## src/rtl/pipe_stage_reg_pkg.sv

```systemverilog
// -----------------------------------------------------------------------------
// pipe_pkg
// Shared types and constants for the generic pipeline stage register.
//   state_t      : stage fill state; its encoding is also the occupancy count
//   OCC_W        : width of the occupancy output
//   STALL_CNT_W  : width of the optional backpressure stall counter
// -----------------------------------------------------------------------------
package pipe_pkg;

  localparam int OCC_W       = 2;
  localparam int STALL_CNT_W = 32;

  // The encoding equals the number of held entries.
  typedef enum logic [OCC_W-1:0] {
    ST_EMPTY = 2'd0,
    ST_ONE   = 2'd1,
    ST_TWO   = 2'd2
  } state_t;

endpackage

```

## src/rtl/pipe_stage_reg.sv

```systemverilog
// -----------------------------------------------------------------------------
// pipe_stage_reg
// Parametrised pipeline stage register with a valid/ready handshake and a
// two-entry skid buffer. Replaces the fixed IF/ID, ID/EX, EX/MEM and MEM/WB
// registers; the instantiating stage wrapper packs its fields into ctrl/data.
//
// Ports:
//   clk        : clock, all state on the rising edge
//   rst        : asynchronous active-high reset
//   in_valid   : upstream presents an entry
//   in_ready   : stage can accept (registered, no path from out_ready)
//   in_ctrl    : upstream control bundle
//   in_data    : upstream payload
//   flush      : discard held entries and any inbound transfer this cycle
//   out_valid  : stage presents an entry
//   out_ready  : downstream accepts this cycle
//   out_ctrl   : control bundle, BUBBLE_CTRL whenever out_valid is low
//   out_data   : payload, holds its last value while out_valid is low
//   occupancy  : number of held entries (0, 1 or 2)
//   stall_cnt  : saturating count of cycles with out_valid=1, out_ready=0
//                (present only when PIPE_STAGE_PERF_EN is defined)
//
// Optional feature macro: PIPE_STAGE_PERF_EN
// -----------------------------------------------------------------------------
module pipe_stage_reg
  import pipe_pkg::*;
#(
  parameter int                DATA_W      = 32,
  parameter int                CTRL_W      = 8,
  parameter logic [CTRL_W-1:0] BUBBLE_CTRL = '0
) (
  input  logic                   clk,
  input  logic                   rst,
  input  logic                   in_valid,
  output logic                   in_ready,
  input  logic [CTRL_W-1:0]      in_ctrl,
  input  logic [DATA_W-1:0]      in_data,
  input  logic                   flush,
  output logic                   out_valid,
  input  logic                   out_ready,
  output logic [CTRL_W-1:0]      out_ctrl,
  output logic [DATA_W-1:0]      out_data,
  output logic [OCC_W-1:0]       occupancy
`ifdef PIPE_STAGE_PERF_EN
  ,
  output logic [STALL_CNT_W-1:0] stall_cnt
`endif
);

  state_t              state_q, state_d;
  logic [CTRL_W-1:0]   main_ctrl_q, skid_ctrl_q;
  logic [DATA_W-1:0]   main_data_q, skid_data_q;
  logic                accept, drain;
  logic                load_main_in, load_main_skid, load_skid;

  assign accept = in_valid & in_ready;
  assign drain  = out_valid & out_ready;

  // Next-state and register-load decisions.
  // NOTE: every signal assigned here gets a default first so no latch is inferred.
  always_comb begin
    state_d        = state_q;
    load_main_in   = 1'b0;
    load_main_skid = 1'b0;
    load_skid      = 1'b0;
    if (flush) begin
      // Flush wins: a same-cycle drain still completes downstream, but any
      // inbound entry is dropped along with everything held.
      state_d = ST_EMPTY;
    end else begin
      unique case (state_q)
        ST_EMPTY: begin
          if (accept) begin
            state_d      = ST_ONE;
            load_main_in = 1'b1;
          end
        end
        ST_ONE: begin
          if (accept && drain) begin
            load_main_in = 1'b1;
          end else if (drain) begin
            state_d = ST_EMPTY;
          end else if (accept) begin
            state_d   = ST_TWO;
            load_skid = 1'b1;
          end
        end
        ST_TWO: begin
          // in_ready is low here, so no accept can coincide with the drain.
          if (drain) begin
            state_d        = ST_ONE;
            load_main_skid = 1'b1;
          end
        end
        default: state_d = ST_EMPTY;
      endcase
    end
  end

  // NOTE: sequential state uses non-blocking assignments so every register
  // samples pre-edge values regardless of statement order.
  // NOTE: the payload registers are reset too (not left as don't-care) so
  // out_data and the skid contents read as zero after reset.
  always_ff @(posedge clk or posedge rst) begin
    if (rst) begin
      state_q     <= ST_EMPTY;
      in_ready    <= 1'b1;
      main_ctrl_q <= BUBBLE_CTRL;
      main_data_q <= '0;
      skid_ctrl_q <= '0;
      skid_data_q <= '0;
    end else begin
      state_q  <= state_d;
      // Registered from next state so out_ready never reaches in_ready
      // combinationally.
      in_ready <= (state_d != ST_TWO);
      if (load_main_in) begin
        main_ctrl_q <= in_ctrl;
        main_data_q <= in_data;
      end else if (load_main_skid) begin
        main_ctrl_q <= skid_ctrl_q;
        main_data_q <= skid_data_q;
      end
      if (load_skid) begin
        skid_ctrl_q <= in_ctrl;
        skid_data_q <= in_data;
      end
    end
  end

  assign out_valid = (state_q != ST_EMPTY);
  assign out_ctrl  = out_valid ? main_ctrl_q : BUBBLE_CTRL;
  assign out_data  = main_data_q;
  assign occupancy = OCC_W'(state_q);

`ifdef PIPE_STAGE_PERF_EN
  // Backpressure counter; saturates and is cleared only by reset.
  always_ff @(posedge clk or posedge rst) begin
    if (rst) begin
      stall_cnt <= '0;
    end else if (out_valid && !out_ready && (stall_cnt != '1)) begin
      stall_cnt <= stall_cnt + 1'b1;
    end
  end
`endif

endmodule
```

## config.mk

```make
export PLATFORM = asap7
export DESIGN_NAME = pipe_stage_reg
export DESIGN_NICKNAME = d
export VERILOG_FILES = /design/src/rtl/pipe_stage_reg_pkg.sv /design/src/rtl/pipe_stage_reg.sv
export SDC_FILE = /design/constraint.sdc
export NUM_CORES = 1
export LEC_CHECK = 0
export BUFFER_PORTS_ARGS = -buffer_cell BUFx2_ASAP7_75t_R
export CAP_MARGIN = 20
export CORE_ASPECT_RATIO = 0.8
export CORE_MARGIN = 0.75
export CORE_UTILIZATION = 50
export CORNER = BC
export CTS_BUF_LIST = BUFx8_ASAP7_75t_R
export DETAILED_ROUTE_END_ITERATION = 7
export PLACE_DENSITY = 0.75
export SETUP_SLACK_MARGIN = 20.0
export SLEW_MARGIN = 10
export SYNTH_ARGS = -nofsm -noshare
export SYNTH_HDL_FRONTEND = slang
export SYNTH_SLANG_ARGS = --single-unit
```

## constraint.sdc

```tcl
# times in ps, capacitances in fF
create_clock -name clk -period 300 [get_ports clk]
set_input_delay 15 -clock clk [delete_from_list [all_inputs] [get_ports clk]]
set_output_delay 15 -clock clk [all_outputs]
set_load 3 [all_outputs]
```

==> results.txt, run 1 <==
----------------------------------------------------
[Global routing]
  First-pass GRT wire length ... 1770 um
  Vias in the first global route ... 3898
  Pin count of the biggest net entering global routing ... 82
  GRT Util Overall ... 9.36%
  Total grt overflow ... 0

[Clocking]
  Insertion delay to the later sink of the worst-skew pair ... 41 ps
  Cts bufs inserted ... 9
  Post CTS Setup Buffer Count ... 0
  Cell at the root of the clock tree ... BUFx8
  Maximum clock path buffer count ... 2
  Depth of the CTS H-tree ... 3
  CTS tree ... done
  Number of clock sinks ... 83
  Clk pin slew, worst setup/hold paths ... 13 ps

[Cells and area]
  Inserted Diodes ... 0
  Reg area ... 31.5 um2
  NumNets Final ... 591
  Area of the multi-input gates ... 19.5 um2
  Fillcell total ... 542
  Fraction of final layout cells sized beyond drive strength 1 ... 36.0%
  Area overhead of the layout relative to synthesis ... 28.9%

[Synthesis]
  Biggest area contributors in the synthesized netlist ... DFFASRHQNx1 (57%), AO221x1 (10%), NOR2x1 (7.5%)
  Sequential-to-total area share from yosys stat ... 57.2%
  Combinational family with the most area after synthesis ... compound AO/OA/AOI/OAI gates
  Share of the synthesized area in compound gates (AO/OA/AOI/OAI) ... 19.1%
  Post-synthesis cell type count ... 23
  Area share of and/or/nand/nor cells after synthesis ... 16.3%
  Post-Synthesis Cell Area ... 55.1 um2
  Share of Yosys cell area claimed by the top area cell type ... 57.2%
  Cell type with the highest aggregate area in the netlist ... DFFASRHQNx1
  Cells after synthesis ... 337
  Synth Warn # ... 1
  Share of flip-flops with an asynchronous set or reset after synthesis ... 100%
  Dominant synthesized flop cell ... DFFASRHQNx1
  Flip-flop and latch count after synthesis ... 83
  Post-Synthesis Mean Instance Area ... 0.163 um2
  Most repeated cell in the gate-level netlist after synthesis ... DFFASRHQNx1
  Xor-xnor portion of the synthesized cell area ... 0%
  Most frequent cells after synthesis ... DFFASRHQNx1 (83), INVx1 (47), NOR2x1 (47), NAND2x1 (42), OA21x2 (40)
  Post-synthesis adder-cell area fraction ... 0%

[Detailed routing]
  Final Routed Wirelength ... 1070 um
  Vias per std cell ... 6.52
  DR WL/cell ... 1.73 um
  Total via count in the routed design ... 4032
  Post-detailed-route count of antenna-violating nets ... 0
  TritonRoute pass-1 iters ... 4
  M4 wire length ... 123 um
  Post-route M2 wirelength ... 408 um
  Detailed router's first-iteration violation count ... 140
  M3 routed WL ... 501 um
  Remaining DRCs ... 0

[STA]
  Final count of pins violating max slew ... 0
  Fin Clk Skew ... 2.09 ps
  Post-Route Setup TNS ... 0 ps
  Number of failing setup endpoints in the final timing report ... 0
  Setup repair after global routing missed its margin ... no
  Hold violation total from the final report ... 0
  Post-route fraction of the period consumed by the critical path ... 79.4%
  Min Clock Period, post-route ... 238 ps
  Tightest slew margin relative to the limit ... 51.0%
  Highest clock rate ... 4200 MHz
  Worst slew pin tran ... 157 ps

[Worst hold path]
  Cell count of the worst hold path ... 3
  Kind of path behind the tightest hold check ... in -> reg

[Critical path]
  Kind of cell adding the most delay to the critical path ... simple AND/OR/NAND/NOR gates
  Number of logic stages on the critical path including buffering ... 5
  Worst R2R Path Depth ... 5
  Crit start category ... flop
  Series of cell instances along the critical path ... OR2x6 > OR5x2 > BUFx6f > NAND2x1 > OA21x2
  Max stage delay on crit path ... 50 ps
  Class of the most critical setup path ... reg -> reg
  Signal arrival time at the worst endpoint ... 265 ps
  Worst setup EP type ... flop
  Slowest cell on the critical path ... DFFASRHQNx1
  Worst EP required ... 326 ps
  CP bufs+invs ... 1
  Worst Path Max Fanout ... 81

[Floorplan]
  Boundary Pins ... 89
  Rows ... 34
  Core Area ... 108 um2
  Die Outline Area ... 144 um2
  Initial core utilization ... 51.2%
  Floorplan die width ... 13.2 um
  Overall die height ... 10.9 um

[Power]
  Overall power ... 1.19 mW
  Peak supply drop ... 3.96 mV
  Power density normalized to cell area ... 16800 nW/um2
  Lkg Pwr ... 30.3 nW

[Placement]
  Total of buffers placed on input and output ports ... 88
  Placed wire-length estimate after detailed placement ... 672 um
  Weighted congestion reported at the end of routability-driven placement ... 0.532

[Run status]
  Run status ... finished clean

[Job]
  Max Cap Violations ... 0

----------------------------------------------------
==> registers in the layout, indices dropped and copies added, names as in the netlist <==
| signal | cells |
|---|---|
| skid_ctrl_q | 8 |
| in_ready | 1 |
| occupancy | 2 |
| main_ctrl_q | 8 |
| out_data | 32 |
| skid_data_q | 32 |
==> power breakdown <==
part           switching [mW]  internal (mW)  total (mW)
Combinational           0.153          0.169       0.322
Sequential             0.0674          0.504       0.572
Clock                   0.142          0.155       0.297
==> path summary, 6_finish.rpt <==
kind / slack (ps) / end / start
max in group asynchronous: 210 / out_data[11]$_DFFE_PP0P_ / rst
min in group asynchronous: 12 / skid_data_q[30]$_DFFE_PP0P_ / rst
setup / recovery: 62 / skid_data_q[8]$_DFFE_PP0P_ / occupancy[0]$_DFF_PP0_
setup reg to reg: 62 / skid_data_q[8]$_DFFE_PP0P_ / occupancy[0]$_DFF_PP0_
hold reg to reg: 48 / skid_data_q[21]$_DFFE_PP0P_ / skid_data_q[21]$_DFFE_PP0P_
hold / removal: 1 / out_data[21]$_DFFE_PP0P_ / in_data[21]
==> area by class of cell <==
class | count | area share, %
Sequential cell | 83 | 44.3
Clock buffer | 10 | 2.47
Inverter | 48 | 3.00
Clock inverter | 5 | 0.370
Tie cell | 83 | 5.12
Timing Repair Buffer | 137 | 14.4
Multi-Input combinational cell | 184 | 27.5
Tap cell | 68 | 2.79
==> routing by layer <==
| metal | global-route usage (%) | vias up | part of all wire [%] |
|---|---|---|---|
| M1 | - | 1454 | - |
| M5 | 2.98 | 0 | 3.3 |
| M7 | 0 | - | 0 |
| M2 | 21.5 | 2234 | 38 |
| M3 | 18.3 | 291 | 47 |
| M6 | 0 | 0 | 0 |
| M4 | 3.39 | 53 | 12 |
==> per-stage QoR <==
stage          cell area, um2  instances  setup WS [ps]  utilization (%)  hold WS [ps]
2_1_floorplan            58.6        419           67.2                -          17.9
3_3_place_gp             65.8        560           89.4             61.2          32.2
3_5_place_dp             65.8        560           86.6             61.2          32.4
4_1_cts                  70.9        617           83.8             65.9         0.398
5_1_grt                  71.0        618           76.0             66.0         0.181
6_report                 71.0        618           61.7             66.0          1.24
==> placed cells by master, fill, tap and decap left out, types with 5 or more instances in the layout <==
cell type,count
TIEHIx1,83
BUFx8,10
NOR2x1,47
INVx2,5
INVx1,48
OA21x2,40
DFFASRHQNx1,83
BUFx2,131
NAND2x1,42
AO221x1,38
==> cell families (layout without fill, tap and decap cells) <==
family          Yosys count  count (layout)
simple gates             99              99
other cells               1              83
buf+inv                  69             200
compound gates           85              85
flops                    83              83
==> repair_timing <==
item	CTS	global route
hold endpoints to repair	81	1
hold buffers	42	1
resized for setup	0	0
==> worst register-to-register path: cells and delay by family, from the launching register on <==
kind            cells  stage delay (ps)
simple gates        3              121
compound gates      1               19
flops               1               50
buf+inv             1               34
Power figures use the tool's default switching activity.
==> inputs of run 2 (changes only) <==
clock period = 250 ps   (was 300 ps; I/O delays follow)
==> run 2 against run 1 <==
Effect of this change:
- routed wire length increased by 5.5%
- die area stayed put
- clock power up 25%
- fmax up 16%
- critical path depth unchanged
- via count increased by 5.3%
- combinational power up 27%
- flip-flop and latch count unchanged
- worst hold slack worse by 0.29 ps
- global-route usage up 0.54 points
- critical path type unchanged
==> results.txt, run 2 (synthesized netlist as in run 1, its figures left out) <==
----------------------------------------------------
[Clocking]
  Maximum clock path buffer count ... 2 (unchanged)
  Insertion delay to the later sink of the worst-skew pair ... 41 ps (about the same)
  Clk pin slew, worst setup/hold paths ... 13 ps (about the same)
  Post CTS Setup Buffer Count ... 0 (unchanged)
  CTS tree ... done
  Number of gates resized after cts ... 0 (unchanged)
  Depth of the CTS H-tree ... 3 (unchanged)
  Post-CTS Hold Fix Bufs ... 90 (+110%)
  Cell at the root of the clock tree ... BUFx8
  Cts bufs inserted ... 9 (unchanged)
  Number of clock sinks ... 83 (unchanged)

[Floorplan]
  Core Area ... 108 um2 (unchanged)
  Initial core utilization ... 51.2% (unchanged)
  Rows ... 34 (unchanged)
  Floorplan die width ... 13.2 um (unchanged)
  Boundary Pins ... 89 (unchanged)
  Die Outline Area ... 144 um2 (unchanged)
  Overall die height ... 10.9 um (unchanged)

[STA]
  Post-Route Setup TNS ... 0 ps (unchanged)
  Number of failing setup endpoints in the final timing report ... 0 (unchanged)
  Hold violation total from the final report ... 0 (unchanged)
  Fin Clk Skew ... 2.07 ps (-0.0289 ps)
  Worst slew pin tran ... 126 ps (-30.6 ps)
  Setup repair after global routing missed its margin ... no
  Tightest slew margin relative to the limit ... 60.6% (+9.5 points)
  Highest clock rate ... 4880 MHz (+16%)
  Post-route fraction of the period consumed by the critical path ... 82.0% (+2.6 points)
  Final count of pins violating max slew ... 0 (unchanged)
  Min Clock Period, post-route ... 205 ps (-33.3 ps)

[Placement]
  Weighted congestion reported at the end of routability-driven placement ... 0.533 (+0.28%)
  Placed wire-length estimate after detailed placement ... 708 um (+5.2%)
  Total of buffers placed on input and output ports ... 88 (unchanged)

[Critical path]
  Worst Path Max Fanout ... 41 (-49%)
  Series of cell instances along the critical path ... OR2x6 > OR5x2 > BUFx6f > NAND2x1 > OA21x2
  Worst setup EP type ... flop
  Signal arrival time at the worst endpoint ... 232 ps (-33 ps)
  Max stage delay on crit path ... 50 ps (about the same)
  CP startpoint ... occupancy[0]$_DFF_PP0_
  Slowest cell on the critical path ... DFFASRHQNx1
  Reg2Reg Setup Slack ... 45 ps (-17 ps)
  Critical register-to-register path startpoint ... occupancy[0]$_DFF_PP0_
  Worst R2R Path Depth ... 5 (unchanged)
  Worst EP required ... 277 ps (-49 ps)
  Worst flop-to-flop path endpoint ... skid_data_q[29]$_DFFE_PP0P_
  Crit start category ... flop
  Class of the most critical setup path ... reg -> reg

[Worst hold path]
  Endpoint of the worst hold-timing path ... out_data[25]$_DFFE_PP0P_
  Cell count of the worst hold path ... 3 (unchanged)
  Start point of the worst min-delay path ... in_data[25]
  Kind of path behind the tightest hold check ... in -> reg

[Detailed routing]
  Total via count in the routed design ... 4246 (+5.3%)
  Post-detailed-route count of antenna-violating nets ... 0 (unchanged)
  DR WL/cell ... 1.66 um (-4.1%)
  Vias per std cell ... 6.24 (-4.3%)
  Detailed router's first-iteration violation count ... 138 (-1.4%)
  Remaining DRCs ... 0 (unchanged)
  TritonRoute pass-1 iters ... 5 (+1)
  Final Routed Wirelength ... 1130 um (+5.5%)

[Cells and area]
  Inserted Diodes ... 0 (unchanged)
  Commonest non-fill, non-tap cell in the layout ... BUFx2
  Fraction of final layout cells sized beyond drive strength 1 ... 42.5% (+6.5 points)
  NumNets Final ... 652 (+10%)
  Area overhead of the layout relative to synthesis ... 37.3%
  Fillcell total ... 561 (+3.5%)
  Most frequent cells in the layout ... BUFx2 (189), DFFASRHQNx1 (83), TIEHIx1 (83)
  Reg area ... 31.5 um2 (unchanged)
  Layout Utilization ... 70.3% (+4.3 points)
  Area of the multi-input gates ... 19.5 um2 (unchanged)

[Power]
  Power density normalized to cell area ... 19400 nW/um2 (+16%)
  Peak supply drop ... 4.81 mV (+21%)
  Lkg Pwr ... 33.3 nW (+9.9%)

[Global routing]
  GRT Util Overall ... 9.91% (+0.54 points)
  Pin count of the biggest net entering global routing ... 43 (-48%)
  First-pass GRT wire length ... 1880 um (+6.2%)
  Vias in the first global route ... 4123 (+5.8%)
  Total grt overflow ... 0 (unchanged)

[Run status]
  Run status ... finished clean

[Job]
  Max Cap Violations ... 0 (unchanged)

----------------------------------------------------
## run 2: cell count changes in the layout (fill, tap and decap cells not counted)
cell and delta:
BUFx2 +58, INVx2 -3, BUFx3 +3, INVx4 +1, INVx3 +3
## run 2: final cells by class
class                           count  area share, %
Tie cell                           83           4.80
Multi-Input combinational cell    184           25.8
Clock inverter                      6          0.521
Inverter                           48           2.82
Clock buffer                       10           2.31
Sequential cell                    83           41.6
Timing Repair Buffer              198           19.5
Tap cell                           68           2.62
## run 2: worst max-delay path by stage
stage	endpoint	cells after the start	slack [ps]
2_1_floorplan	skid_ctrl_q[0]$_DFFE_PP0P_	6	66
3_5_place_dp	skid_data_q[5]$_DFFE_PP0P_	5	54
5_1_grt	skid_data_q[25]$_DFFE_PP0P_	5	44
6_report	skid_data_q[29]$_DFFE_PP0P_	5	45
4_1_cts	skid_data_q[5]$_DFFE_PP0P_	5	51
3_3_place_gp	skid_data_q[24]$_DFFE_PP0P_	5	57
## run 2: worst max-delay path, delay by kind of cell (launching register included)
kind                   cells  cell delay, ps
buffers and inverters      1              28
DFF                        1              50
and+or+nand+nor            3              84
AOI/OAI and AO/OA          1              17
## run 2: stage by stage
step	hold WS, ps	power [mW]	setup WS [ps]	std cells	cell area [um2]
floorplan	15.4	0.973	65.5	419	58.7
global placement	29.7	1.06	56.7	563	66.1
detailed placement	29.6	1.07	53.9	563	66.1
CTS	0.0425	1.46	51.3	669	74.8
global route	0.0271	1.51	43.6	680	75.6
finish	0.955	1.47	45.0	680	75.6
## run 2: power breakdown
group | internal (mW) | total [mW] | switching (mW)
Clock | 0.191 | 0.371 | 0.180
Sequential | 0.605 | 0.687 | 0.0819
Combinational | 0.218 | 0.408 | 0.189
Total | 1.01 | 1.47 | 0.452
## run 2: per-layer routing
| metal | routed length, um | track usage (%) | share of wire (%) | up-vias |
|---|---|---|---|---|
| M1 | - | - | - | 1577 |
| M2 | 409 | 23.0 | 36 | 2308 |
| M3 | 557 | 19.5 | 49 | 299 |
| M4 | 125 | 3.53 | 11 | 59 |
| M5 | 35 | 2.87 | 3.1 | 3 |
| M6 | 0 | 0 | 0 | 0 |
| M7 | 0 | 0 | 0 | - |
==> inputs of run 3 (changes only) <==
clock period = 200 ps   (was 250 ps; I/O delays follow)
==> run 3 against run 2 <==
Effect of this change:
- final area is 3.9% higher
- core utilization rose by 2.8 points
- worst hold slack better by 1.7 ps
- clock skew is 0.077 ps lower
- clock power increased by 25%
- fmax up 11%
- combinational power rose by 31%
- sequential power up 27%
- first-iteration DRC count up 5.8%
- routed wire length increased by 5.1%
- non-clock buffer count increased by 1
- critical path type unchanged
- critical endpoint is now skid_data_q[16]$_DFFE_PP0P_
- largest cell class unchanged
==> results.txt, run 3 (synthesized netlist as in run 1, its figures left out) <==
----------------------------------------------------
[STA]
  Setup repair after global routing missed its margin ... yes
  Number of failing setup endpoints in the final timing report ... 0 (unchanged)
  Tightest slew margin relative to the limit ... 72.8% (+12 points)
  Hold violation total from the final report ... 0 (unchanged)
  Final count of pins violating max slew ... 0 (unchanged)
  Worst slew pin tran ... 87.1 ps (-39.1 ps)
  Fin Clk Skew ... 1.99 ps (-0.0766 ps)
  Min Clock Period, post-route ... 185 ps (-19.8 ps)
  Post-Route Setup TNS ... 0 ps (unchanged)
  Worst path setup slack after routing ... 14.8 ps (-30.2 ps)
  Post-route fraction of the period consumed by the critical path ... 92.6% (+11 points)
  Highest clock rate ... 5400 MHz (+11%)

[Power]
  Peak supply drop ... 7.15 mV (+49%)
  Power density normalized to cell area ... 23900 nW/um2 (+23%)
  Lkg Pwr ... 39.9 nW (+20%)

[Clocking]
  Insertion delay to the later sink of the worst-skew pair ... 41 ps (about the same)
  Maximum clock path buffer count ... 2 (unchanged)
  Number of clock sinks ... 83 (unchanged)
  Cts bufs inserted ... 9 (unchanged)
  CTS tree ... done
  Clk pin slew, worst setup/hold paths ... 12 ps (about the same)
  Depth of the CTS H-tree ... 3 (unchanged)
  Cell at the root of the clock tree ... BUFx8

[Global routing]
  Pin count of the biggest net entering global routing ... 43 (unchanged)
  First-pass GRT wire length ... 1980 um (+5.5%)
  Vias in the first global route ... 4236 (+2.7%)
  Grt M2 use ... 23.2% (+0.28 points)
  Global-route M4 utilization ... 3.28% (-0.25 points)
  Global route hottest layer ... M2
  GRT Util Overall ... 10.4% (+0.51 points)
  Total grt overflow ... 0 (unchanged)
  M3 track demand over resource in global routing ... 21.8% (+2.3 points)

[Cells and area]
  NumNets Final ... 653 (+0.15%)
  Post-route cell area ... 78.6 um2 (+3.9%)
  Inserted Diodes ... 0 (unchanged)
  Fillcell total ... 555 (-1.1%)
  Area of the multi-input gates ... 20.7 um2 (+6.3%)
  Most frequent cells in the layout ... BUFx2 (172), DFFASRHQNx1 (83), TIEHIx1 (83)
  Commonest non-fill, non-tap cell in the layout ... BUFx2
  Area overhead of the layout relative to synthesis ... 42.7%
  Reg area ... 31.5 um2 (unchanged)
  Layout Utilization ... 73.0% (+2.8 points)
  Fraction of final layout cells sized beyond drive strength 1 ... 46.2% (+3.7 points)

[Detailed routing]
  Vias per std cell ... 6.30 (+0.86%)
  Post-detailed-route count of antenna-violating nets ... 0 (unchanged)
  Final Routed Wirelength ... 1190 um (+5.1%)
  Total via count in the routed design ... 4289 (+1.0%)
  Remaining DRCs ... 0 (unchanged)
  TritonRoute pass-1 iters ... 5 (unchanged)
  DR WL/cell ... 1.74 um (+4.9%)
  Post-route M2 wirelength ... 421 um (+2.9%)
  M3 routed WL ... 602 um (+8.1%)
  M4 wire length ... 127 um (+1.6%)
  Detailed router's first-iteration violation count ... 146 (+5.8%)

[Placement]
  Placed wire-length estimate after detailed placement ... 727 um (+2.8%)
  Setup Slack @ Placement ... 8.16 ps (-45.7 ps)
  Cell area after placement ... 66.6 um2 (+0.77%)
  Total of buffers placed on input and output ports ... 88 (unchanged)
  Weighted congestion reported at the end of routability-driven placement ... 0.541 (+1.5%)

[Run status]
  Run status ... finished clean

[Floorplan]
  Initial core utilization ... 51.2% (unchanged)
  Floorplan die width ... 13.2 um (unchanged)
  Die Outline Area ... 144 um2 (unchanged)
  Boundary Pins ... 89 (unchanged)
  Overall die height ... 10.9 um (unchanged)
  Core Area ... 108 um2 (unchanged)
  Rows ... 34 (unchanged)

[Worst hold path]
  Kind of path behind the tightest hold check ... in -> reg

[Critical path]
  Worst Path Max Fanout ... 6 (-85%)
  Worst EP required ... 227 ps (-50 ps)
  Crit start category ... flop
  Signal arrival time at the worst endpoint ... 212 ps (-20 ps)
  Worst setup EP type ... flop
  Class of the most critical setup path ... reg -> reg

[Job]
  Max Cap Violations ... 0 (unchanged)

----------------------------------------------------
## run 3: cell types whose count changed in the layout (fill, tap and decap cells not counted), sizes merged
cell | before | now
BUF | 208 | 209
## run 3: per-stage QoR
| stage | power [mW] | std cells | hold WS [ps] |
|---|---|---|---|
| final | 1.87 | 681 | 2.69 |
| after global routing | 1.93 | 681 | 2.09 |
| after CTS | 1.87 | 678 | 0.933 |
| after detailed placement | 1.34 | 566 | 27.7 |
| after global placement | 1.33 | 566 | 27.3 |
| after floorplan | 1.22 | 419 | 12.9 |
## run 3: layout make-up
cell class | instances | share of cell area (%)
inverter | 48 | 2.73
clock inverter | 6 | 0.501
tie | 83 | 4.62
timing repair buffer | 199 | 21.0
tap | 68 | 2.52
sequential | 83 | 40.1
clock buffer | 10 | 2.23
multi-input combinational | 184 | 26.4
## run 3: worst max-delay path, stage by stage (launching register included)
cell         delay [ps]
DFFASRHQNx1          52
INVx2                10
OR5x2                45
BUFx6f               20
BUFx12f              15
NAND2x1               9
OA21x2               17
## run 3: power by group
part           total [mW]  internal, mW  switching (mW)
logic               0.535         0.295           0.240
clock network       0.465         0.238           0.226
registers           0.875         0.756           0.119
## run 3: worst paths after layout
| kind | start | to | slack [ps] | cells after the start |
|---|---|---|---|---|
| min in group asynchronous | rst | out_data[9]$_DFFE_PP0P_ | 11 | 4 |
| worst min-delay path | flush | occupancy[1]$_DFF_PP0_ | 3 | 4 |
| worst max-delay path | occupancy[1]$_DFF_PP0_ | skid_data_q[16]$_DFFE_PP0P_ | 15 | 6 |
| max in group asynchronous | rst | skid_data_q[8]$_DFFE_PP0P_ | 128 | 5 |
| worst max register to register | occupancy[1]$_DFF_PP0_ | skid_data_q[16]$_DFFE_PP0P_ | 15 | 6 |
| worst min register to register | skid_data_q[20]$_DFFE_PP0P_ | skid_data_q[20]$_DFFE_PP0P_ | 49 | 2 |
## run 3: routing by layer
layer  share of wire [%]  vias up
M1                     -     1579
M2                    36     2354
M3                    51      302
M4                    11       54
M5                   2.9        0
M6                     0        0
M7                     0        -
## run 3: timing repair
action	in CTS	in global routing
resized for setup	36	5
setup buffers	7	2
gates cloned	5	1
pin swaps	2	1
hold endpoints to repair	104	0
endpoints found under the setup margin	44	79
hold buffers	84	0
